## src/rtl/sc_stream_gen.sv

```systemverilog
// Stochastic stream generator: steps an external LFSR for 2^LEN_LOG2 cycles and emits rand < operand per cycle.
// Optional ones counter enabled by defining SC_COUNT_EN; otherwise result is tied to zero.
module sc_stream_gen #(
   parameter int WIDTH    = 8,
   parameter int LEN_LOG2 = 8
) (
   input  logic                clk,
   input  logic                reset,
   input  logic                in_valid,
   output logic                in_ready,
   input  logic [WIDTH-1:0]    in_value,
   output logic                lfsr_en,
   input  logic [WIDTH-1:0]    rand_data,   // LFSR data; "rand" is a reserved keyword
   output logic                sbit,
   output logic                sbit_valid,
   output logic [LEN_LOG2:0]   result,
   output logic                result_valid
);

   // state | meaning
   // IDLE  | waiting for an operand, in_ready high
   // RUN   | LFSR stepping, one comparison per cycle for N cycles
   // DONE  | one-cycle end-of-stream, result_valid high
   typedef enum logic [1:0] {S_IDLE, S_RUN, S_DONE} state_t;

   localparam logic [LEN_LOG2:0] CNT_LAST = {1'b0, {LEN_LOG2{1'b1}}};

   state_t              state, state_nxt;
   logic [WIDTH-1:0]    op_q;
   logic [LEN_LOG2:0]   cnt;
   logic                hit;

   assign hit = (rand_data < op_q);

   always_ff @(posedge clk or negedge reset) begin
      if (!reset) state <= S_IDLE;
      else        state <= state_nxt;
   end

   always_comb begin
      state_nxt = state;
      case (state)
         S_IDLE:  if (in_valid) state_nxt = S_RUN;
         S_RUN:   if (cnt == CNT_LAST) state_nxt = S_DONE;
         S_DONE:  state_nxt = S_IDLE;
         default: state_nxt = S_IDLE;
      endcase
   end

   always_ff @(posedge clk or negedge reset) begin
      if (!reset) begin
         op_q       <= '0;
         cnt        <= '0;
         sbit       <= 1'b0;
         sbit_valid <= 1'b0;
      end else begin
         if (state == S_IDLE && in_valid) begin
            op_q <= in_value;
            cnt  <= '0;
         end
         if (state == S_RUN) begin
            sbit       <= hit;
            sbit_valid <= 1'b1;
            cnt        <= cnt + 1'b1;
         end else begin
            sbit       <= 1'b0;
            sbit_valid <= 1'b0;
         end
      end
   end

`ifdef SC_COUNT_EN
   logic [LEN_LOG2:0] ones;

   // Maximum is N, which fits in LEN_LOG2+1 bits, so no saturation logic is needed.
   always_ff @(posedge clk or negedge reset) begin
      if (!reset)                          ones <= '0;
      else if (state == S_IDLE && in_valid) ones <= '0;
      else if (state == S_RUN)             ones <= ones + {{LEN_LOG2{1'b0}}, hit};
   end

   always_comb begin
      in_ready     = (state == S_IDLE);
      lfsr_en      = (state == S_RUN);
      result_valid = (state == S_DONE);
      result       = (state == S_DONE) ? ones : '0;
   end
`else
   always_comb begin
      in_ready     = (state == S_IDLE);
      lfsr_en      = (state == S_RUN);
      result_valid = (state == S_DONE);
      result       = '0;
   end
`endif

endmodule
```

## config.mk

```make
export PLATFORM = ihp-sg13g2
export DESIGN_NAME = sc_stream_gen
export DESIGN_NICKNAME = d
export VERILOG_FILES = /design/src/rtl/sc_stream_gen.sv
export SDC_FILE = /design/constraint.sdc
export NUM_CORES = 1
export LEC_CHECK = 0
export ABC_AREA = 1
export BUFFER_PORTS_ARGS = -buffer_cell sg13g2_buf_2
export CORE_AREA = 20 20 83 86
export DETAILED_ROUTE_END_ITERATION = 12
export DIE_AREA = 0 0 103 106
export PLACE_DENSITY = 0.77
export SETUP_SLACK_MARGIN = 0.2
export SYNTH_ARGS = -nofsm -noshare
export SYNTH_HDL_FRONTEND = slang
export SYNTH_SLANG_ARGS = --single-unit
export TNS_END_PERCENT = 50
```

## constraint.sdc

```tcl
create_clock -name clk -period 1.28 [get_ports clk]
set_clock_uncertainty 0.15 [all_clocks]
set_input_delay 0.192 -clock clk [delete_from_list [all_inputs] [get_ports clk]]
set_output_delay 0.192 -clock clk [all_outputs]
set_load 0.05 [all_outputs]
```

## After elaboration in Yosys (flattened, before gate mapping)

Index checks and enable logic that the tools add are counted.

- Register bits after elaboration: 21
- Bits of input ports: 19
- Output and inout bits: 14

- Add/subtract/negate cells: 1
- $lt $le $gt $ge: 1
- Eq/ne operators: 5
- Muxes and demuxes: 7
- Reduce and logical (&&, ||, !) cells: 4

Operator list:

| cell | number |
|---|---|
| two-way mux 9 bit | 2 |
| adder 9 x 1 -> 9 bit, second input constant | 1 |
| == test 9 x 8 -> 1 bit, second input constant | 1 |
| less-than comparator 8 bit | 1 |
| two-way mux 2 bit | 2 |
| case mux 2 bit (2 select lines) | 1 |
| == test 2 x 1 -> 1 bit, second input constant | 1 |
| == test 2 bit, second input constant | 1 |
| zero test 2 bit | 1 |
| two-way mux 1 bit | 2 |
| != test 2 x 1 -> 1 bit, second input constant | 1 |
| != test 2 bit, second input constant | 1 |
| AND reduction 2 bit | 1 |
| nonzero test 2 bit | 1 |
| logical AND 1 bit | 1 |

## Logic depth before layout (Yosys ltp)

Gate-level depths: netlist of the first run.

- Depth after elaboration: 4
- Depth in mapped cells: 11
- Gate-level depth less buffers: 11

## Least setup slack after synthesis of the first run

No wires, ideal clock.

- Path kind: reg2reg
- Start point: reg state[0]
- End point: reg cnt[1]
- Arrival time: 1.049 ns
- Required time: 1.001 ns
- Slack: -0.048 ns
- Stages on the path, launching flop included: 8
- Buffers on the path: 0
- Clock period less this slack: 1.328 ns
- Cell sequence: dfrbpq_1 nor2_1 nand2_2 inv_1 nor2_1 nor2_1 nor2_1 nor3_1

- Cells in the longest elaborated chain, start to end: 3

RTL lines:

| what | line | source |
|---|---|---|
| start: declaration | 28 | `state_t state, state_nxt;` |
| start signal: assignment | 37 | `else state <= state_nxt;` |
| zero test 2 bit | - |  |
| named net in_ready | 10 | `output logic in_ready,` |
| logical AND 1 bit | 57 | `if (state == S_IDLE && in_valid) begin` |
| nonzero test 2 bit (no source line) | - |  |
| end signal: assignment | 64 | `cnt <= cnt + 1'b1;` |
| end: declaration | 30 | `logic [LEN_LOG2:0] cnt;` |

The timed path passes the listed nets, and every way through them passes these cells.
A chain may end at the register's enable or synchronous reset.

## Worst setup path in the final report of the first run

- Start point: reg cnt[0]
- End point: reg cnt[8]

- Cells in the longest elaborated chain, start to end: 2

RTL lines:

| what | line | source |
|---|---|---|
| adder 9 x 1 -> 9 bit | 64 |  |
| two-way mux 9 bit | 61 | `if (state == S_RUN) begin` |

No other way between the ends.

==> flow_summary.json, run 1 <==
{
  "status": "finished, final reports clean",
  "grt_setup_unrepaired": "yes",
  "crit_top_cell": "nand3_1",
  "drv_fanout": 0,
  "critical_path_cell_list": "nand2_2 -> inv_2 -> nand3_1 -> nor2b_2 -> nand3_1 -> buf_1 -> nand3b_1 -> nand3_1 -> nand2_2",
  "clk_path_buf_depth": 2,
  "routed_wire_length_on_metal4_um": 141,
  "placeableCoreArea_um2": 3774,
  "vias": 884,
  "floorplan.initialDensity": 0.5077,
  "cts_num_sinks": 21,
  "final.min_clock_period_ps": 1204,
  "antenna_found_initial": 0,
  "wl_metal2_um": 1950,
  "max_slew_margin": 0.9185,
  "first_pass_iters": 4,
  "ys_seq_elements": 21,
  "area_delta_synth_final_pct": 23.77,
  "holdCritStartpoint": "in_value[7]",
  "well_tap_count": 0,
  "r2r_end": "cnt[8]$_DFFE_PN0P_",
  "critical_path.endpoint_type": "register",
  "path_class": "register to register",
  "synth-warning-count": 1,
  "route.metal3.wl_um": 1561,
  "synthesis.area_per_instance_um2": 15.97,
  "final_cell_mix": "buf_2 (30), buf_1 (17), inv_1 (15), dfrbpq_1 (15), nand2_1 (12)",
  "post-synth-top-area-cell": "dfrbpq_1",
  "internal_power_mw": 1.504,
  "cts.clk_slew.worst_paths_ps": 70,
  "dp_hpwl_um": 2657,
  "avgViaCountPerCell": 5.262,
  "cts.htree.levels": 2,
  "finalSetupViolCount": 0,
  "tritoncts": "built",
  "grt_first_pass_wirelength_um": 5328,
  "critical_path.reg2reg.startpoint": "cnt[0]$_DFFE_PN0P_",
  "syn_area_um2": 1916,
  "first_global_vias": 862,
  "critical-path-max-stage-delay_ps": 210,
  "clk-insertion-delay-late_ps": 190,
  "setup_slack_ps": 75.78,
  "synth_top_area_share": 0.5369,
  "die_width_um": 103,
  "power.share.switching": 0.2492,
  "crit_path_max_fanout": 2,
  "die_area_um2": 10920,
  "layout-drive-gt1-share": 0.3452,
  "p_sw_mw": 0.4991,
  "holdPathStages": 2,
  "timing_hold_violations_final": 0,
  "place.port_buffers": 23,
  "io-pin-count": 33,
  "combinational_fraction_of_design_power": 0.260,
  "globalRouteTotalUtil": 0.04499,
  "finish.utilization": 0.6284,
  "num-nets-final": 186,
  "fin_max_slew_vios": 0,
  "drt_wl_total_um": 3653,
  "antenna_cells_inserted": 0,
  "worstMarginPinSlew_ps": 204.5,
  "row_count": 16,
  "post-route-drc-count": 0,
  "syn_inst": 120,
  "finalCritPeriodShare": 0.9408,
  "cts_made_buffers": 5,
  "power-per-cell-area_nw_per_um2": 844.8,
  "timing.critical_path.from_type": "register",
  "vdd_drop_max_mv": 4.531,
  "dpl-instance-area_um2": 2156,
  "grt_start_max_net_pins": 9,
  "die_height_um": 106,
  "fin_hold_ws_ps": 39.00,
  "sequentialPowerShare": 0.630,
  "ctsRootBufferMaster": "buf_2",
  "p_leak_nw": 100.3,
  "nFillCells": 202,
  "finalInstanceArea_um2": 2371,
  "cp_slowest_cell": "dfrbpq_2",
  "ant_nets": 0,
  "worst_ep_arrival_time_ps": 1140,
  "reg2reg_depth": 9,
  "ys_top_cells_by_area": "dfrbpq_1 (54%), mux2_1 (7.6%), nand2_1 (6.1%), a21oi_1 (4.7%), inv_1 (4.3%)",
  "dp_slack_ps": 68.28,
  "hold-path-endpoint": "op_q[7]$_DFFE_PN0P_",
  "overflow": 0,
  "yosysSeqAreaShare": 0.5369,
  "hp-class": "primary input to register",
  "critPathRequiredTime_ps": 1210,
  "layout.cells.most_common": "buf_2",
  "drt_iter0_markers": 65,
  "gpl.final_weighted_congestion": 0.5134,
  "clock_power_share": 0.111,
  "route.detailed.wl_per_inst_um": 21.74,
  "fmax_ghz": 0.8304,
  "r2r_slack_ps": 80,
  "cell_variety_after_synth": 22,
  "cap_violations": 0
}
==> per-stage QoR <==
step,total power [mW],setup TNS [ps],cells
2_1_floorplan,1.561,0,128
3_3_place_gp,1.649,0,146
3_5_place_dp,1.668,0,146
4_1_cts,1.923,0,164
5_1_grt,2.104,-8.822,168
6_report,2.003,0,168
==> cell families after synthesis <==
logic type / after synthesis / synth area share
DFF: 21 / 0.5369
other: 1 / 0.003788
AOI/OAI and AO/OA: 16 / 0.07858
buffers and inverters: 27 / 0.09186
and+or+nand+nor: 47 / 0.2131
muxes: 8 / 0.07576
==> power groups by stage <==
stage | registers [mW] | logic (mW) | clock network (mW)
global placement | 1.25 | 0.400 | 0
global route | 1.27 | 0.581 | 0.251
finish | 1.26 | 0.521 | 0.221
detailed placement | 1.26 | 0.412 | 0
floorplan | 1.26 | 0.298 | 0
CTS | 1.24 | 0.453 | 0.226
==> worst max-delay path by stage <==
stage,start,end,slack [ps],depth (start not counted)
detailed placement,cnt[1]$_DFFE_PN0P_,cnt[8]$_DFFE_PN0P_,70,8
global placement,cnt[1]$_DFFE_PN0P_,cnt[8]$_DFFE_PN0P_,160,8
CTS,cnt[1]$_DFFE_PN0P_,state[1]$_DFFE_PN0P_,130,9
global route,cnt[0]$_DFFE_PN0P_,cnt[8]$_DFFE_PN0P_,-8,9
finish,cnt[0]$_DFFE_PN0P_,cnt[8]$_DFFE_PN0P_,80,9
floorplan,state[0]$_DFFE_PN0P_,cnt[1]$_DFFE_PN0P_,200,7
==> worst max-delay path: cells and delay by family, from the launching register on <==
| family | cells | cell delay [ps] |
|---|---|---|
| and+or+nand+nor | 7 | 610 |
| DFF | 1 | 210 |
| buffers and inverters | 2 | 130 |
==> routing by layer <==
layer   part of all wire  vias up  GRT usage
Metal4             0.039        0          0
Metal3              0.43       28    0.07209
Metal5                 0        -          0
Metal2              0.53      377     0.1140
Metal1                 -      479          -
==> cell type report <==
class	count	area [um^2]	area share
tie	9	65.32	0.02754
sequential	21	1040	0.4384
inverter	17	101.6	0.04285
clock buffer	5	45.36	0.01913
multi-input combinational	71	753.0	0.3175
timing repair buffer	42	350.2	0.1477
clock inverter	3	16.33	0.006886
==> sequential cells by signal, indices dropped and copies added (netlist names) <==
name	count
state	2
op_q	8
sbit	1
cnt	9
sbit_valid	1
==> synthesized netlist by cell type (all sizes together) <==
| cell type | n |
|---|---|
| inv | 17 |
| nor2 | 8 |
| buf | 10 |
| a22oi | 1 |
| dfrbpq | 21 |
| a21oi | 10 |
| nand2b | 6 |
| a21o | 1 |
| and3 | 1 |
| o21ai | 4 |
| nand3 | 3 |
| mux2 | 8 |
| nand2 | 20 |
| nor3 | 5 |
| tielo | 1 |
| nor2b | 3 |
| nand3b | 1 |
==> timing repair <==
action | CTS | global route
hold buffers | 0 | 0
setup buffers | 10 | 4
setup endpoints to repair | 5 | 11
resized for setup | 2 | 13
pin swaps | 1 | 5
No activity file was read; power rests on OpenSTA's default activity.
==> run 2, diff against run 1 <==
- CELL_PAD_IN_SITES_DETAIL_PLACEMENT: not set -> 1
- CELL_PAD_IN_SITES_GLOBAL_PLACEMENT: not set -> 2
- CORE_AREA: 20 20 83 86 -> not set
- CORE_MARGIN: not set -> 20
- CORE_UTILIZATION: not set -> 33
- DIE_AREA: 0 0 103 106 -> not set
- PLACE_DENSITY: 0.77 -> 0.81
==> flow_summary.json, run 2 (same netlist as run 1, synthesis figures left out) <==
{
  "status": "finished, final reports clean",
  "drv_fanout": 0,
  "antenna_cells_inserted": 0,
  "well_tap_count": 0,
  "final_cell_mix": "buf_2 (23), dfrbpq_1 (18), inv_1 (16)",
  "ant_nets": 0,
  "avgViaCountPerCell": 5.030,
  "max_slew_margin": 0.9224,
  "gpl.final_weighted_congestion": 0.5120,
  "timing.critical_path.from_type": "register",
  "fin_cells": 164,
  "cap_violations": 0,
  "first_global_vias": 881,
  "finish.utilization": 0.4330,
  "finalSetupViolCount": 0,
  "layout.cells.most_common": "buf_2",
  "first_pass_iters": 3,
  "cts.clk_slew.worst_paths_ps": 40,
  "globalRouteTotalUtil": 0.03875,
  "worst_ep_arrival_time_ps": 1070,
  "floorplan.initialDensity": 0.3518,
  "nFillCells": 399,
  "registers.top_by_ff_count": "cnt",
  "totalNegativeSetupSlack_ps": 0,
  "area_delta_synth_final_pct": 23.11,
  "timing_hold_violations_final": 0,
  "cts_num_sinks": 21,
  "p_leak_nw": 187.1,
  "hold_buffers": 0,
  "drt_wl_total_um": 3669,
  "die_width_um": 116.2,
  "vias": 825,
  "placeableCoreArea_um2": 5447,
  "dpl.cell_count": 146,
  "post-route-drc-count": 0,
  "num-nets-final": 182,
  "cts.htree.levels": 2,
  "path_class": "register to register",
  "crit_path_max_fanout": 4,
  "tritoncts": "built",
  "clk_path_buf_depth": 2,
  "hp-class": "primary input to register",
  "die_height_um": 116.2,
  "critPathRequiredTime_ps": 1210,
  "grt_start_max_net_pins": 9,
  "ctsRootBufferMaster": "buf_4",
  "final.min_clock_period_ps": 1148,
  "row_count": 19,
  "place.port_buffers": 23,
  "cts_made_buffers": 5,
  "fmax_ghz": 0.8714,
  "die_area_um2": 13500,
  "power-per-cell-area_nw_per_um2": 856.6,
  "clk-insertion-delay-late_ps": 190,
  "overflow": 0,
  "grt_first_pass_wirelength_um": 5709,
  "vdd_drop_max_mv": 4.892,
  "reg_top3": "cnt x9, op_q x8, state x2",
  "largest_register_ffs": 9,
  "antenna_found_initial": 0,
  "worstMarginPinSlew_ps": 194.6,
  "layout-drive-gt1-share": 0.2927,
  "route.detailed.wl_per_inst_um": 22.37,
  "pnr_total_power_mw": 2.021,
  "io-pin-count": 33,
  "grt_setup_unrepaired": "yes",
  "dp_hpwl_um": 2915,
  "finalCritPeriodShare": 0.8965,
  "drt_iter0_markers": 31,
  "critical_path.endpoint_type": "register",
  "fin_max_slew_vios": 0
}
## run 2: cell types whose count changed in the layout (fill, tap and decap cells not counted), moves of 2 or more
cell,change
buf_2,-7
buf_4,+6
buf_1,-4
dfrbpq_1,+3
dfrbpq_2,-3
nand2_1,+3
nand2_2,-3
inv_2,-2
## run 2: power by group
group,switching (mW),internal [mW]
Combinational,0.244,0.226
Sequential,0.0846,1.17
Clock,0.147,0.151
Total,0.475,1.54
## run 2: routing by layer
| metal | GRT usage | wire [um] |
|---|---|---|
| Metal3 | 0.05547 | 1415 |
| Metal2 | 0.1061 | 2232 |
| Metal5 | 0 | 0 |
| Metal4 | 0 | 21 |
## run 2: path summary, 6_finish.rpt
path	slack (ps)	cells after the start	to	start
hold reg to reg	140	2	cnt[4]$_DFFE_PN0P_	cnt[4]$_DFFE_PN0P_
min in group asynchronous	110	1	state[0]$_DFFE_PN0P_	reset
hold / removal	50	2	op_q[7]$_DFFE_PN0P_	in_value[7]
max in group asynchronous	600	2	cnt[2]$_DFFE_PN0P_	reset
setup / recovery	130	9	cnt[8]$_DFFE_PN0P_	cnt[1]$_DFFE_PN0P_
setup reg to reg	130	9	cnt[8]$_DFFE_PN0P_	cnt[1]$_DFFE_PN0P_
## run 2: stage by stage
step	area, um^2	setup slack, ps	hold WS (ps)
after global routing	2359	55.81	36.12
after global placement	2156	148.7	130.9
after detailed placement	2156	74.52	129.9
after floorplan	1989	197.3	113.8
after CTS	2319	145.7	41.96
final	2359	132.5	46.60
## run 2: final cells by class
class | count | area, um^2 | area share
clock buffers | 5 | 72.58 | 0.03077
clock inverters | 3 | 16.33 | 0.006923
repair buffers | 38 | 341.1 | 0.1446
inverters | 17 | 103.4 | 0.04385
multi-input cells | 71 | 725.8 | 0.3077
flip-flops and latches | 21 | 1034 | 0.4385
tie cells | 9 | 65.32 | 0.02769
## run 2: critical path: stages, from the launching register on
cell and delay (ps):
dfrbpq_2 190, nand2_2 60, inv_2 30, nand3_1 100, nor2b_2 80, nand3_1 80, buf_4 100, nand3b_1 130
nand3_1 70, nand2_2 40
## run 2: what timing repair did
action	in CTS	in global routing
cloned	0	0
setup buffers	8	2
pin swaps	1	1
endpoints found under the hold margin	0	0
gates resized for setup	3	5
setup endpoints to repair	5	14
